[src/rtl/lock_sequencer_pkg.sv]
// Shared definitions for the combination-lock controller: state encodings,
// digit width and helpers that turn a one-hot button pulse into a digit.
package lock_sequencer_pkg;

  localparam int DIGIT_W = 2;

  typedef enum logic [1:0] {
    S_LOCKED   = 2'd0,
    S_UNLOCKED = 2'd1,
    S_PROGRAM  = 2'd2,
    S_LOCKOUT  = 2'd3
  } lock_state_t;

  // Button n maps to digit n; anything that is not one-hot yields digit 0 and
  // must be screened with isValidPress before the digit is trusted.
  function automatic logic [DIGIT_W-1:0] encodeDigit(input logic [3:0] b);
    logic [DIGIT_W-1:0] d;
    case (b)
      4'b0010: d = 2'd1;
      4'b0100: d = 2'd2;
      4'b1000: d = 2'd3;
      default: d = 2'd0;
    endcase
    return d;
  endfunction

  function automatic logic isValidPress(input logic [3:0] b);
    return (b != 4'd0) && ((b & (b - 4'd1)) == 4'd0);
  endfunction

endpackage

[src/rtl/lock_sequencer_timer.sv]
// Lockout down-counter: load sets the remaining tick count, each tick
// decrements it, and done fires on the tick that consumes the last count.
module lockout_timer
  import lock_sequencer_pkg::*;
#(
  parameter int WIDTH = 8
) (
  input  logic             clk,
  input  logic             rst,
  input  logic             i_load,
  input  logic [WIDTH-1:0] i_loadVal,
  input  logic             i_tick,
  output logic             o_done
);

  logic [WIDTH-1:0] r_count;

  always_ff @(posedge clk or posedge rst) begin
    if (rst) begin
      r_count <= '0;
    end else if (i_load) begin
      r_count <= i_loadVal;
    end else if (i_tick && (r_count != '0)) begin
      r_count <= r_count - 1'b1;
    end
  end

  assign o_done = i_tick && (r_count == WIDTH'(1));

endmodule

[src/rtl/lock_sequencer.sv]
// Push-button combination lock controller: checks full entries against a
// programmable code, counts failures, enforces a timed lockout, reprograms.
module lock_sequencer
  import lock_sequencer_pkg::*;
#(
  parameter int                    CODE_LEN     = 4,
  parameter int                    MAX_FAIL     = 3,
  parameter int                    LOCK_TICKS   = 10,
  parameter logic [2*CODE_LEN-1:0] DEFAULT_CODE = 8'b10_00_01_11
) (
  input  logic       clk,
  input  logic       rst,
  input  logic [3:0] btn,
  input  logic       tick,
  input  logic       relock,
  input  logic       prog_req,
  output logic       unlocked,
  output logic       lockout,
  output logic       prog_mode,
  output logic [3:0] digit_cnt,
  output logic [3:0] fail_cnt,
  output logic       ok_pulse,
  output logic       bad_pulse
);

  localparam int         CODE_W     = DIGIT_W * CODE_LEN;
  localparam int         SLOT_W     = $clog2(CODE_W);
  localparam logic [3:0] LAST_IDX   = 4'(CODE_LEN - 1);
  localparam logic [3:0] FAIL_LIMIT = 4'(MAX_FAIL);
  localparam logic [7:0] TICK_LOAD  = 8'(LOCK_TICKS);

  lock_state_t         r_state;
  logic [CODE_W-1:0]   r_code;
  logic [CODE_W-1:0]   r_shadow;
  logic [3:0]          r_digitCnt;
  logic [3:0]          r_failCnt;
  logic                r_mismatch;
  logic                r_ok;
  logic                r_bad;

  lock_state_t         w_stateNext;
  logic [CODE_W-1:0]   w_codeNext;
  logic [CODE_W-1:0]   w_shadowNext;
  logic [CODE_W-1:0]   w_shadowIns;
  logic [3:0]          w_digitCntNext;
  logic [3:0]          w_failCntNext;
  logic [3:0]          w_failInc;
  logic                w_mismatchNext;
  logic                w_okNext;
  logic                w_badNext;
  logic                w_press;
  logic                w_valid;
  logic [DIGIT_W-1:0]  w_digit;
  logic [SLOT_W-1:0]   w_slot;
  logic                w_lastDigit;
  logic                w_digitMiss;
  logic                w_timerLoad;
  logic                w_timerDone;

  assign w_press     = |btn;
  assign w_valid     = isValidPress(btn);
  assign w_digit     = encodeDigit(btn);
  assign w_slot      = SLOT_W'({r_digitCnt, 1'b0});
  assign w_lastDigit = (r_digitCnt == LAST_IDX);
  assign w_digitMiss = !w_valid || (w_digit != r_code[w_slot +: DIGIT_W]);
  assign w_failInc   = (r_failCnt == 4'hF) ? r_failCnt : r_failCnt + 4'd1;

  always_comb begin
    w_shadowIns = r_shadow;
    w_shadowIns[w_slot +: DIGIT_W] = w_digit;
  end

  lockout_timer #(
    .WIDTH(8)
  ) u_timer (
    .clk      (clk),
    .rst      (rst),
    .i_load   (w_timerLoad),
    .i_loadVal(TICK_LOAD),
    .i_tick   (tick && (r_state == S_LOCKOUT)),
    .o_done   (w_timerDone)
  );

  always_ff @(posedge clk or posedge rst) begin
    if (rst) begin
      r_state    <= S_LOCKED;
      r_code     <= DEFAULT_CODE;
      r_shadow   <= '0;
      r_digitCnt <= 4'd0;
      r_failCnt  <= 4'd0;
      r_mismatch <= 1'b0;
      r_ok       <= 1'b0;
      r_bad      <= 1'b0;
    end else begin
      r_state    <= w_stateNext;
      r_code     <= w_codeNext;
      r_shadow   <= w_shadowNext;
      r_digitCnt <= w_digitCntNext;
      r_failCnt  <= w_failCntNext;
      r_mismatch <= w_mismatchNext;
      r_ok       <= w_okNext;
      r_bad      <= w_badNext;
    end
  end

  // Entries always run to CODE_LEN presses so timing never reveals which digit was wrong.
  always_comb begin
    w_stateNext    = r_state;
    w_codeNext     = r_code;
    w_shadowNext   = r_shadow;
    w_digitCntNext = r_digitCnt;
    w_failCntNext  = r_failCnt;
    w_mismatchNext = r_mismatch;
    w_okNext       = 1'b0;
    w_badNext      = 1'b0;
    w_timerLoad    = 1'b0;

    case (r_state)
      S_LOCKED: begin
        if (w_press) begin
          if (w_lastDigit) begin
            w_digitCntNext = 4'd0;
            w_mismatchNext = 1'b0;
            if (!(r_mismatch || w_digitMiss)) begin
              w_stateNext   = S_UNLOCKED;
              w_failCntNext = 4'd0;
              w_okNext      = 1'b1;
            end else begin
              w_failCntNext = w_failInc;
              w_badNext     = 1'b1;
              if (w_failInc == FAIL_LIMIT) begin
                w_stateNext = S_LOCKOUT;
                w_timerLoad = 1'b1;
              end
            end
          end else begin
            w_digitCntNext = r_digitCnt + 4'd1;
            w_mismatchNext = r_mismatch || w_digitMiss;
          end
        end
      end

      S_LOCKOUT: begin
        if (w_timerDone) begin
          w_stateNext   = S_LOCKED;
          w_failCntNext = 4'd0;
        end
      end

      S_UNLOCKED: begin
        if (relock) begin
          w_stateNext = S_LOCKED;
        end else if (prog_req) begin
          w_stateNext    = S_PROGRAM;
          w_digitCntNext = 4'd0;
          w_shadowNext   = '0;
        end
      end

      S_PROGRAM: begin
        if (relock) begin
          w_stateNext    = S_LOCKED;
          w_digitCntNext = 4'd0;
        end else if (w_press) begin
          if (!w_valid) begin
            w_stateNext    = S_UNLOCKED;
            w_badNext      = 1'b1;
            w_digitCntNext = 4'd0;
          end else if (w_lastDigit) begin
            w_codeNext     = w_shadowIns;
            w_stateNext    = S_UNLOCKED;
            w_okNext       = 1'b1;
            w_digitCntNext = 4'd0;
          end else begin
            w_shadowNext   = w_shadowIns;
            w_digitCntNext = r_digitCnt + 4'd1;
          end
        end
      end

      default: begin
        w_stateNext = S_LOCKED;
      end
    endcase
  end

  assign unlocked  = (r_state == S_UNLOCKED) || (r_state == S_PROGRAM);
  assign lockout   = (r_state == S_LOCKOUT);
  assign prog_mode = (r_state == S_PROGRAM);
  assign digit_cnt = r_digitCnt;
  assign fail_cnt  = r_failCnt;
  assign ok_pulse  = r_ok;
  assign bad_pulse = r_bad;

endmodule

[config.mk]
export PLATFORM = ihp-sg13g2
export DESIGN_NAME = lock_sequencer
export DESIGN_NICKNAME = d
export VERILOG_FILES = /design/src/rtl/lock_sequencer_pkg.sv /design/src/rtl/lock_sequencer_timer.sv /design/src/rtl/lock_sequencer.sv
export SDC_FILE = /design/constraint.sdc
export NUM_CORES = 1
export LEC_CHECK = 0
export BUFFER_PORTS_ARGS = -buffer_cell sg13g2_buf_2
export CORE_ASPECT_RATIO = 1.25
export CORE_UTILIZATION = 49
export DETAILED_ROUTE_END_ITERATION = 16
export GPL_TIMING_DRIVEN = 0
export PLACE_DENSITY = 0.69
export SETUP_SLACK_MARGIN = 0.02
export SLEW_MARGIN = 0
export SYNTH_ARGS = -nofsm -noshare
export SYNTH_HDL_FRONTEND = slang
export SYNTH_SLANG_ARGS = --single-unit
[constraint.sdc]
create_clock -name clk -period 2.8 [get_ports clk]
set_input_delay 0.42 -clock clk [delete_from_list [all_inputs] [get_ports clk]]
set_output_delay 0.42 -clock clk [all_outputs]
set_load 0.01 [all_outputs]
==> out/qor.csv, run 1 <==
metric,value,unit
dp.cells,284,
ant_nets,0,
io_pins,22,
n_antenna_cell,0,
seqPwrFrac,55.5,%
grt_pass1_vias,1816,
switching_share,26.5,%
peakVddDrop,0.00424,V
die_area,0.0153,mm²
powerDensity,371,mW/mm²
drv_fanout,0,
cts_root_buffer,buf_4,
worst_pin_slew,389,ps
drt_drc_violations_left,0,
layoutNonFillerInstCount,296,
cts_max_path_buffers,2,
metal2_usage,17.0,%
fin_crit,1880,ps
synthCells,252,
final_cell_mix,"o21ai_1, dfrbpq_1, nand2_1, buf_2, nor2_1",
hold_violations,0,
clockPowerShare,15.6,%
synthesis.nets,261,
grt_pass1_wl,10.8,mm
layout_commonest_cell,o21ai_1,
metal4WireLength,77,µm
p_leak,219,nW
drive_gt1_share,13.5,%
cap_violations,0,
rsz0062_at_grt,no,
relSlewSlack,84.5,%
p_switching,419,µW
clock_latency,230,ps
dr.first_iter.drc_count,104,
wl_per_cell,22.4,µm
initial_core_util,51.7,%
syn_area_per_cell,15.3,µm²
p_int,1.16,mW
antenna_found_initial,0,
fin_setup_tns,0,ps
gr-max-usage-layer,Metal2,
timing.setup.critical_path_class,reg2reg,
cts_made_buffers,9,
core_area,0.00744,mm²
grtUsagemetal4,0,%
num-nets-final,304,
routed_via_density,6.23,
globalRouteOverflowTotal,0,
final_area,0.00426,mm²
cts_max_level,3,
cts_num_sinks,37,
dr.pass1.iters,4,
fin_skew,4.80,ps
area_growth,10.8,%
wl_metal3,2.87,mm
grt_start_max_net_pins,9,
dp_hpwl,4.90,mm
timing.final.ws_setup,920,ps
cts.repair.resized,0,
cts_tree,done,
grt_use_total,6.41,%
vias,1845,
synth_seq_cells,37,
status,finished clean,
fmax,0.532,GHz
wirelength,6.63,mm
start_kind,register,
tap_cells,0,
cts_hold_buffers,0,
postCtsSetupBuffers,0,
final_min_period_over_clock_period,67.1,%
crit_required,2890,ps
ys_seq_area_share,47.1,%
setup_viol,0,
hold_class,reg2reg,
rows,25,
port_buffers,19,
utilization,57.3,%
placed_area,0.00411,mm²
whs,280,ps
crit_fanout,8,
die_x,114,µm
arrival,1970,ps
syn_area,0.00385,mm²
fill_cells,419,
end_kind,register,
gp_congestion,0.464,
synth_cell_types,31,
gr-usage-metal3,9.43,%
die_h,134,µm
path_clk_slew,40,ps
total_power,1.58,mW
p_comb_share,28.9,%
dp_slack,912,ps
yosysWarnings,1,
final_max_slew_viol_count,0,
wl_metal2,3.69,mm
## Yosys cell counts (all sizes together)
master	count	area, µm²
buf	13	145
nand2b	4	36.3
dfrbpq	37	1810
a22oi	4	43.4
nor3	10	90.7
or2	4	36.3
nand4	4	43.5
nor2b	6	54.4
xnor2	4	58.1
or4	2	29.0
a21oi	11	99.8
nand2	26	189
mux2	5	92.5
mux4	1	38.1
or3	4	52.6
nand3	9	81.6
nor2	26	192
xor2	5	72.6
nor4	3	32.7
nand3b	1	12.7
inv	15	81.6
a21o	4	50.8
a221oi	2	29.0
o21ai	43	390
and2	9	81.6
## final cells by class
cell class	count	area [µm²]	share of cell area, %
buffer	13	145	3.41
clock buffer	9	131	3.07
clock inverter	3	16.3	0.383
inverter	15	81.6	1.92
multi-input combinational	187	1810	42.4
sequential	37	1810	42.5
timing repair buffer	32	267	6.26
## worst max-delay path: stages (launching register included)
cell and delay, ps:
dfrbpq_1 210, buf_2 100, buf_1 200, mux2_1 210
nor2_1 110, or3_1 130, a221oi_1 80, buf_2 100
buf_1 140, nor3_1 350, nor2_1 110
## power by group through the flow
stage | Clock (mW) | Combinational, mW | Sequential (mW)
after global routing | 0.275 | 0.512 | 0.886
after floorplan | 0 | 0.325 | 0.885
final | 0.247 | 0.457 | 0.877
after detailed placement | 0 | 0.456 | 0.886
after CTS | 0.251 | 0.459 | 0.878
after global placement | 0 | 0.438 | 0.884
## sequential cells by signal (all words and copies together) (netlist names)
name             flops
ok_pulse             1
r_state              2
fail_cnt             4
r_mismatch           1
r_shadow             8
bad_pulse            1
r_code               8
u_timer.r_count      8
digit_cnt            4
## cell families (layout without fill, tap and decap cells)
group / Yosys count / in the layout / share of synthesized area [%]
simple gates: 108 / 108 / 24.2
mux: 6 / 6 / 3.40
buf+inv: 28 / 72 / 5.90
flops: 37 / 37 / 47.1
xor+xnor: 9 / 9 / 3.40
compound gates: 64 / 64 / 15.9
## per-layer routing
layer	up-vias	share of wire, %
Metal2	848	56
Metal4	0	1.2
Metal5	-	0
Metal3	19	43
Metal1	978	-
## worst paths after layout
kind,slack (ps),cells after the start,start,end
max,920,10,digit_cnt[0],u_timer.r_count[2]
min,280,2,u_timer.r_count[7],u_timer.r_count[7]
max reg2reg,920,10,digit_cnt[0],u_timer.r_count[2]
min reg2reg,280,2,u_timer.r_count[7],u_timer.r_count[7]
max in group asynchronous,1860,4,rst,u_timer.r_count[2]
min in group asynchronous,630,3,rst,r_shadow[6]
Power figures use the tool's default switching activity.
==> inputs of run 2 (changes only) <==
==> constraint.sdc (replaced) <==
create_clock -name clk -period 1.8 [get_ports clk]
set_input_delay 0.27 -clock clk [delete_from_list [all_inputs] [get_ports clk]]
set_output_delay 0.27 -clock clk [all_outputs]
set_load 0.01 [all_outputs]
==> out/qor.csv, run 2 (synthesis results as in run 1) <==
metric,value,unit,change
status,finished clean,,
dr.first_iter.drc_count,116,,+12%
rsz0062_at_grt,no,,
die_h,134,µm,unchanged
cts_root_buffer,buf_4,,
final_cell_mix,"o21ai_1, dfrbpq_1, buf_2, nand2_1, nor2_1",,
routed_via_density,6.21,,-0.36%
io_pins,22,,unchanged
p_leak,215,nW,-1.9%
clock_latency,230,ps,about the same
multiInputGateArea,0.00182,mm²,+0.60%
initial_core_util,51.7,%,unchanged
fin_skew,5.15,ps,+0.346 ps
powerDensity,581,mW/mm²,+56%
area_growth,12.7,%,
timing.setup.critical_path_class,reg2reg,,
final_max_slew_viol_count,0,,unchanged
worst_pin_slew,244,ps,-146 ps
cts_max_path_buffers,2,,unchanged
crit_fanout,8,,unchanged
total_power,2.52,mW,+59%
globalRouteOverflowTotal,0,,unchanged
n_antenna_cell,0,,unchanged
grt_pass1_vias,1816,,unchanged
placed_area,0.00411,mm²,unchanged
fin_crit,1610,ps,-274 ps
grt_use_total,6.42,%,+0.0068 points
drv_fanout,0,,unchanged
vias,1888,,+2.3%
drive_gt1_share,15.1,%,+1.6 points
tap_cells,0,,unchanged
final_area,0.00434,mm²,+1.8%
path_delay_family,simple AND/OR/NAND/NOR gates,,
die_x,114,µm,unchanged
worst-path-buf-inv,4,,unchanged
final_min_period_over_clock_period,89.2,%,+22 points
setup_viol,0,,unchanged
cp_common_cell,buf_1,,
die_area,0.0153,mm²,unchanged
core_area,0.00744,mm²,unchanged
port_buffers,19,,unchanged
fmax,0.623,GHz,+17%
dp_hpwl,4.90,mm,unchanged
cap_violations,0,,unchanged
path_clk_slew,40,ps,about the same
reg.largest.list,"r_code (8), r_shadow (8), u_timer.r_count (8)",,
cts_tree,done,,
wirelength,6.75,mm,+1.7%
cts_max_level,3,,unchanged
end_kind,register,,
gp_congestion,0.464,,unchanged
wl_per_cell,22.2,µm,-0.94%
ant_nets,0,,unchanged
seq_area,0.00181,mm²,unchanged
rows,25,,unchanged
layout_commonest_cell,o21ai_1,,
dr.pass1.iters,4,,unchanged
grt_start_max_net_pins,9,,unchanged
drt_drc_violations_left,0,,unchanged
cts_num_sinks,37,,unchanged
hold_class,reg2reg,,
relSlewSlack,90.3,%,+5.8 points
antenna_found_initial,0,,unchanged
start_kind,register,,
crit_required,1900,ps,-990 ps
cts_made_buffers,9,,unchanged
grt_pass1_wl,10.8,mm,about the same
cpMaxStageDelayCell,buf_1,,
num-nets-final,312,,+2.6%
cts_hold_buffers,0,,unchanged
hold_violations,0,,unchanged
fill_cells,419,,unchanged
arrival,1700,ps,-270 ps
peakVddDrop,0.00707,V,+67%
max_stage_delay,190,ps,-160 ps
cp_cell_sequence,buf_2 -> buf_1 -> and2_1 -> and2_1 -> buf_1 -> or3_1 -> buf_1 -> nand3_1 -> nand2b_1 -> o21ai_1,,
## run 2: cell count changes in the layout (fill, tap and decap cells not counted)
| cell | change |
|---|---|
| buf_1 | +4 |
| buf_2 | +4 |
| nor2_1 | -1 |
| nor2_2 | +1 |
| nor3_1 | -1 |
| nor3_2 | +1 |
## run 2: metrics by stage
step / instances / hold WS [ps] / setup WS [ps] / utilization [%] / setup TNS [ps]
final: 304 / 281 / 194 / 58.3 / 0
after global routing: 304 / 301 / 58.1 / 58.3 / 0
after CTS: 296 / 283 / 63.2 / 57.4 / 0
after detailed placement: 284 / 271 / -88.2 / 55.3 / -474
after global placement: 271 / 269 / 72.7 / 54.0 / 0
after floorplan: 252 / 255 / 403 / - / 0
## run 2: worst paths after layout
path / cells after the start / start / slack [ps] / endpoint
max in group asynchronous: 4 / rst / 1010 / u_timer.r_count[2]
worst max-delay path: 10 / digit_cnt[1] / 190 / r_state[0]
worst max register to register: 10 / digit_cnt[1] / 190 / r_state[0]
worst min-delay path: 2 / u_timer.r_count[7] / 280 / u_timer.r_count[7]
min in group asynchronous: 3 / rst / 480 / r_shadow[6]
worst min register to register: 2 / u_timer.r_count[7] / 280 / u_timer.r_count[7]
## run 2: worst reg2reg max path, stage by stage (launching register included)
cell      delay [ps]
dfrbpq_1         180
buf_2             90
buf_1            190
and2_1           160
and2_1            90
buf_1            120
or3_1            120
buf_1            160
nand3_1          160
nand2b_1         110
o21ai_1           90
## run 2: report_power, final
part | switching [mW] | internal [mW]
sequential | 0.0624 | 1.30
clock | 0.196 | 0.188
combinational | 0.416 | 0.353
total | 0.674 | 1.84
## run 2: what timing repair did
action	in CTS	in global routing
pin swaps	1	1
cloned	0	0
resized for setup	2	2
setup buffers	0	8
endpoints found under the setup margin	6	15
## run 2: layer usage
layer   up-vias  routed length, µm  track usage (%)
Metal1      994                  -                -
Metal2      877               3760             17.0
Metal5        -                  0                0
Metal3       17               2910             9.43
Metal4        0                 80                0
## run 2: final cells by class
cell class	instances	area share [%]
Multi-Input combinational cell	187	41.9
Sequential cell	37	41.8
Timing Repair Buffer	40	7.66
Buffer	13	3.35
Clock buffer	9	3.01
Inverter	15	1.88
Clock inverter	3	0.377
==> inputs of run 3 (changes only) <==
--- a/config.mk
+++ b/config.mk
@@ -6,7 +6,7 @@
 export NUM_CORES = 1
 export LEC_CHECK = 0
 export BUFFER_PORTS_ARGS = -buffer_cell sg13g2_buf_2
-export CORE_ASPECT_RATIO = 1.25
+export CORE_ASPECT_RATIO = 1.2
 export CORE_UTILIZATION = 49
 export DETAILED_ROUTE_END_ITERATION = 16
 export GPL_TIMING_DRIVEN = 0
==> constraint.sdc (replaced) <==
create_clock -name clk -period 1.65 [get_ports clk]
set_input_delay 0.2475 -clock clk [delete_from_list [all_inputs] [get_ports clk]]
set_output_delay 0.2475 -clock clk [all_outputs]
set_load 0.01 [all_outputs]
==> out/qor.csv, run 3 (synthesis results as in run 1) <==
metric,value,unit,change
dr.pass1.iters,4,,unchanged
wl_per_cell,21.7,µm,-2.2%
drive_gt1_share,16.6,%,+1.5 points
core_area,0.00758,mm²,+1.8%
cts_max_path_buffers,2,,unchanged
wl_metal2,3.64,mm,-3.1%
wl_metal3,2.76,mm,-5.0%
routed.top_layer,Metal4,,
vias,1880,,-0.42%
clockPowerShare,15.3,%,about the same
die_area,0.0153,mm²,about the same
cts_root_buffer,buf_4,,
grt_use_total,6.22,%,-0.20 points
hold_class,reg2reg,,
status,finished clean,,
globalRouteOverflowTotal,0,,unchanged
p_int,2.00,mW,+8.4%
clock_latency,230,ps,about the same
crit_start,digit_cnt[0],,
p_comb_share,29.9,%,-0.6 points
hold_violations,0,,unchanged
drt_drc_violations_left,0,,unchanged
seqPwrFrac,54.8,%,+0.6 points
arrival,1610,ps,-90 ps
grt_start_max_net_pins,9,,unchanged
io_pins,22,,unchanged
final_min_period_over_clock_period,91.4,%,+2.2 points
fin_crit,1510,ps,-97.4 ps
holdPathStages,2,,unchanged
switching_share,26.4,%,-0.35 points
cts_max_level,3,,unchanged
die_h,132,µm,-1.5%
dp.cells,284,,unchanged
num-nets-final,309,,-0.96%
fin_skew,6.47,ps,+1.32 ps
fmax,0.663,GHz,+6.5%
metal4WireLength,131,µm,+64%
grt_pass1_wl,10.8,mm,about the same
crit_required,1750,ps,-150 ps
tap_cells,0,,unchanged
r2r_start,digit_cnt[0],,
ant_nets,0,,unchanged
fill_cells,431,,+2.9%
whs,284,ps,+2.92 ps
wirelength,6.54,mm,-3.1%
routed_via_density,6.25,,+0.57%
start_kind,register,,
placed_area,0.00411,mm²,unchanged
relSlewSlack,90.3,%,about the same
rsz0062_at_grt,no,,
area_growth,13.3,%,
cap_violations,0,,unchanged
cts_tree,done,,
setup_viol,0,,unchanged
final_max_slew_viol_count,0,,unchanged
gp_congestion,0.467,,+0.58%
reg2reg_slack,140,ps,-50 ps
crit_fanout,8,,unchanged
layout_commonest_cell,o21ai_1,,
final_cell_mix,"o21ai_1, dfrbpq_1, buf_2, nand2_1, nor2_1",,
path_clk_slew,40,ps,about the same
hold_path_end,u_timer.r_count[7],,
final_area,0.00436,mm²,+0.54%
p_switching,718,µW,+6.5%
min-delay-start,u_timer.r_count[7],,
cts_made_buffers,9,,unchanged
initial_core_util,50.8,%,-0.93 points
die_x,116,µm,+1.4%
port_buffers,19,,unchanged
rows,25,,unchanged
antenna_found_initial,0,,unchanged
cts_hold_buffers,0,,unchanged
powerDensity,623,mW/mm²,+7.3%
grt_pass1_vias,1901,,+4.7%
end_kind,register,,
dr.first_iter.drc_count,138,,+19%
peakVddDrop,0.00604,V,-15%
worst_pin_slew,244,ps,+0.296 ps
dp_hpwl,4.89,mm,-0.30%
layoutNonFillerInstCount,301,,-0.99%
p_leak,220,nW,+2.5%
n_antenna_cell,0,,unchanged
r2r_end,u_timer.r_count[7],,
cts_num_sinks,37,,unchanged
reg.largest.list,"r_code (8), r_shadow (8), u_timer.r_count (8)",,
timing.setup.critical_path_class,reg2reg,,
drv_fanout,0,,unchanged
reg2reg_depth,10,,unchanged
-- run 3: routing by layer --
metal	GRT usage (%)	vias up
Metal5	0	-
Metal3	9.24	30
Metal1	-	992
Metal4	0	0
Metal2	16.7	858
-- run 3: per-stage QoR --
| step | power (mW) | setup TNS (ps) | worst slack, ps | utilization (%) |
|---|---|---|---|---|
| 2_1_floorplan | 2.05 | 0 | 275 | - |
| 3_3_place_gp | 2.24 | -129 | -51.4 | 53.1 |
| 3_5_place_dp | 2.28 | -1770 | -222 | 54.3 |
| 4_1_cts | 2.71 | 0 | 31.8 | 56.6 |
| 5_1_grt | 2.87 | 0 | 12.9 | 57.6 |
| 6_report | 2.72 | 0 | 141 | 57.6 |
-- run 3: layout make-up --
| class | count | area, µm² | share of cell area [%] |
|---|---|---|---|
| Buffer | 12 | 138 | 3.16 |
| Clock buffer | 9 | 131 | 3.00 |
| Clock inverter | 3 | 16.3 | 0.375 |
| Inverter | 15 | 81.6 | 1.87 |
| Multi-Input combinational cell | 187 | 1830 | 41.9 |
| Sequential cell | 37 | 1810 | 41.6 |
| Timing Repair Buffer | 38 | 352 | 8.07 |
-- run 3: what timing repair did --
item,CTS,global route
pin swaps,2,4
setup buffers,2,4
resized for setup,3,7
setup endpoints to repair,15,21
-- run 3: power by group through the flow --
stage / clock, mW / combinational [mW] / sequential [mW]
2_1_floorplan: 0 / 0.552 / 1.50
3_3_place_gp: 0 / 0.743 / 1.50
3_5_place_dp: 0 / 0.776 / 1.50
4_1_cts: 0.426 / 0.794 / 1.49
5_1_grt: 0.463 / 0.905 / 1.50
6_report: 0.416 / 0.813 / 1.49
-- run 3: worst max path at each step --
| stage | endpoint | slack (ps) | cells after the start |
|---|---|---|---|
| 2_1_floorplan | fail_cnt[2] | 280 | 8 |
| 6_report | u_timer.r_count[7] | 140 | 10 |
| 5_1_grt | fail_cnt[2] | 10 | 9 |
| 4_1_cts | fail_cnt[2] | 30 | 8 |
| 3_5_place_dp | u_timer.r_count[6] | -220 | 10 |
| 3_3_place_gp | fail_cnt[2] | -50 | 8 |
-- run 3: critical path, cell delays in order, from the launching register on --
cell      delay, ps
dfrbpq_1        210
buf_2           100
buf_4           120
mux4_1          270
a21o_1          120
a221oi_1        120
buf_2           120
buf_4           120
nor3_2           60
buf_8            80
nor3_1           70
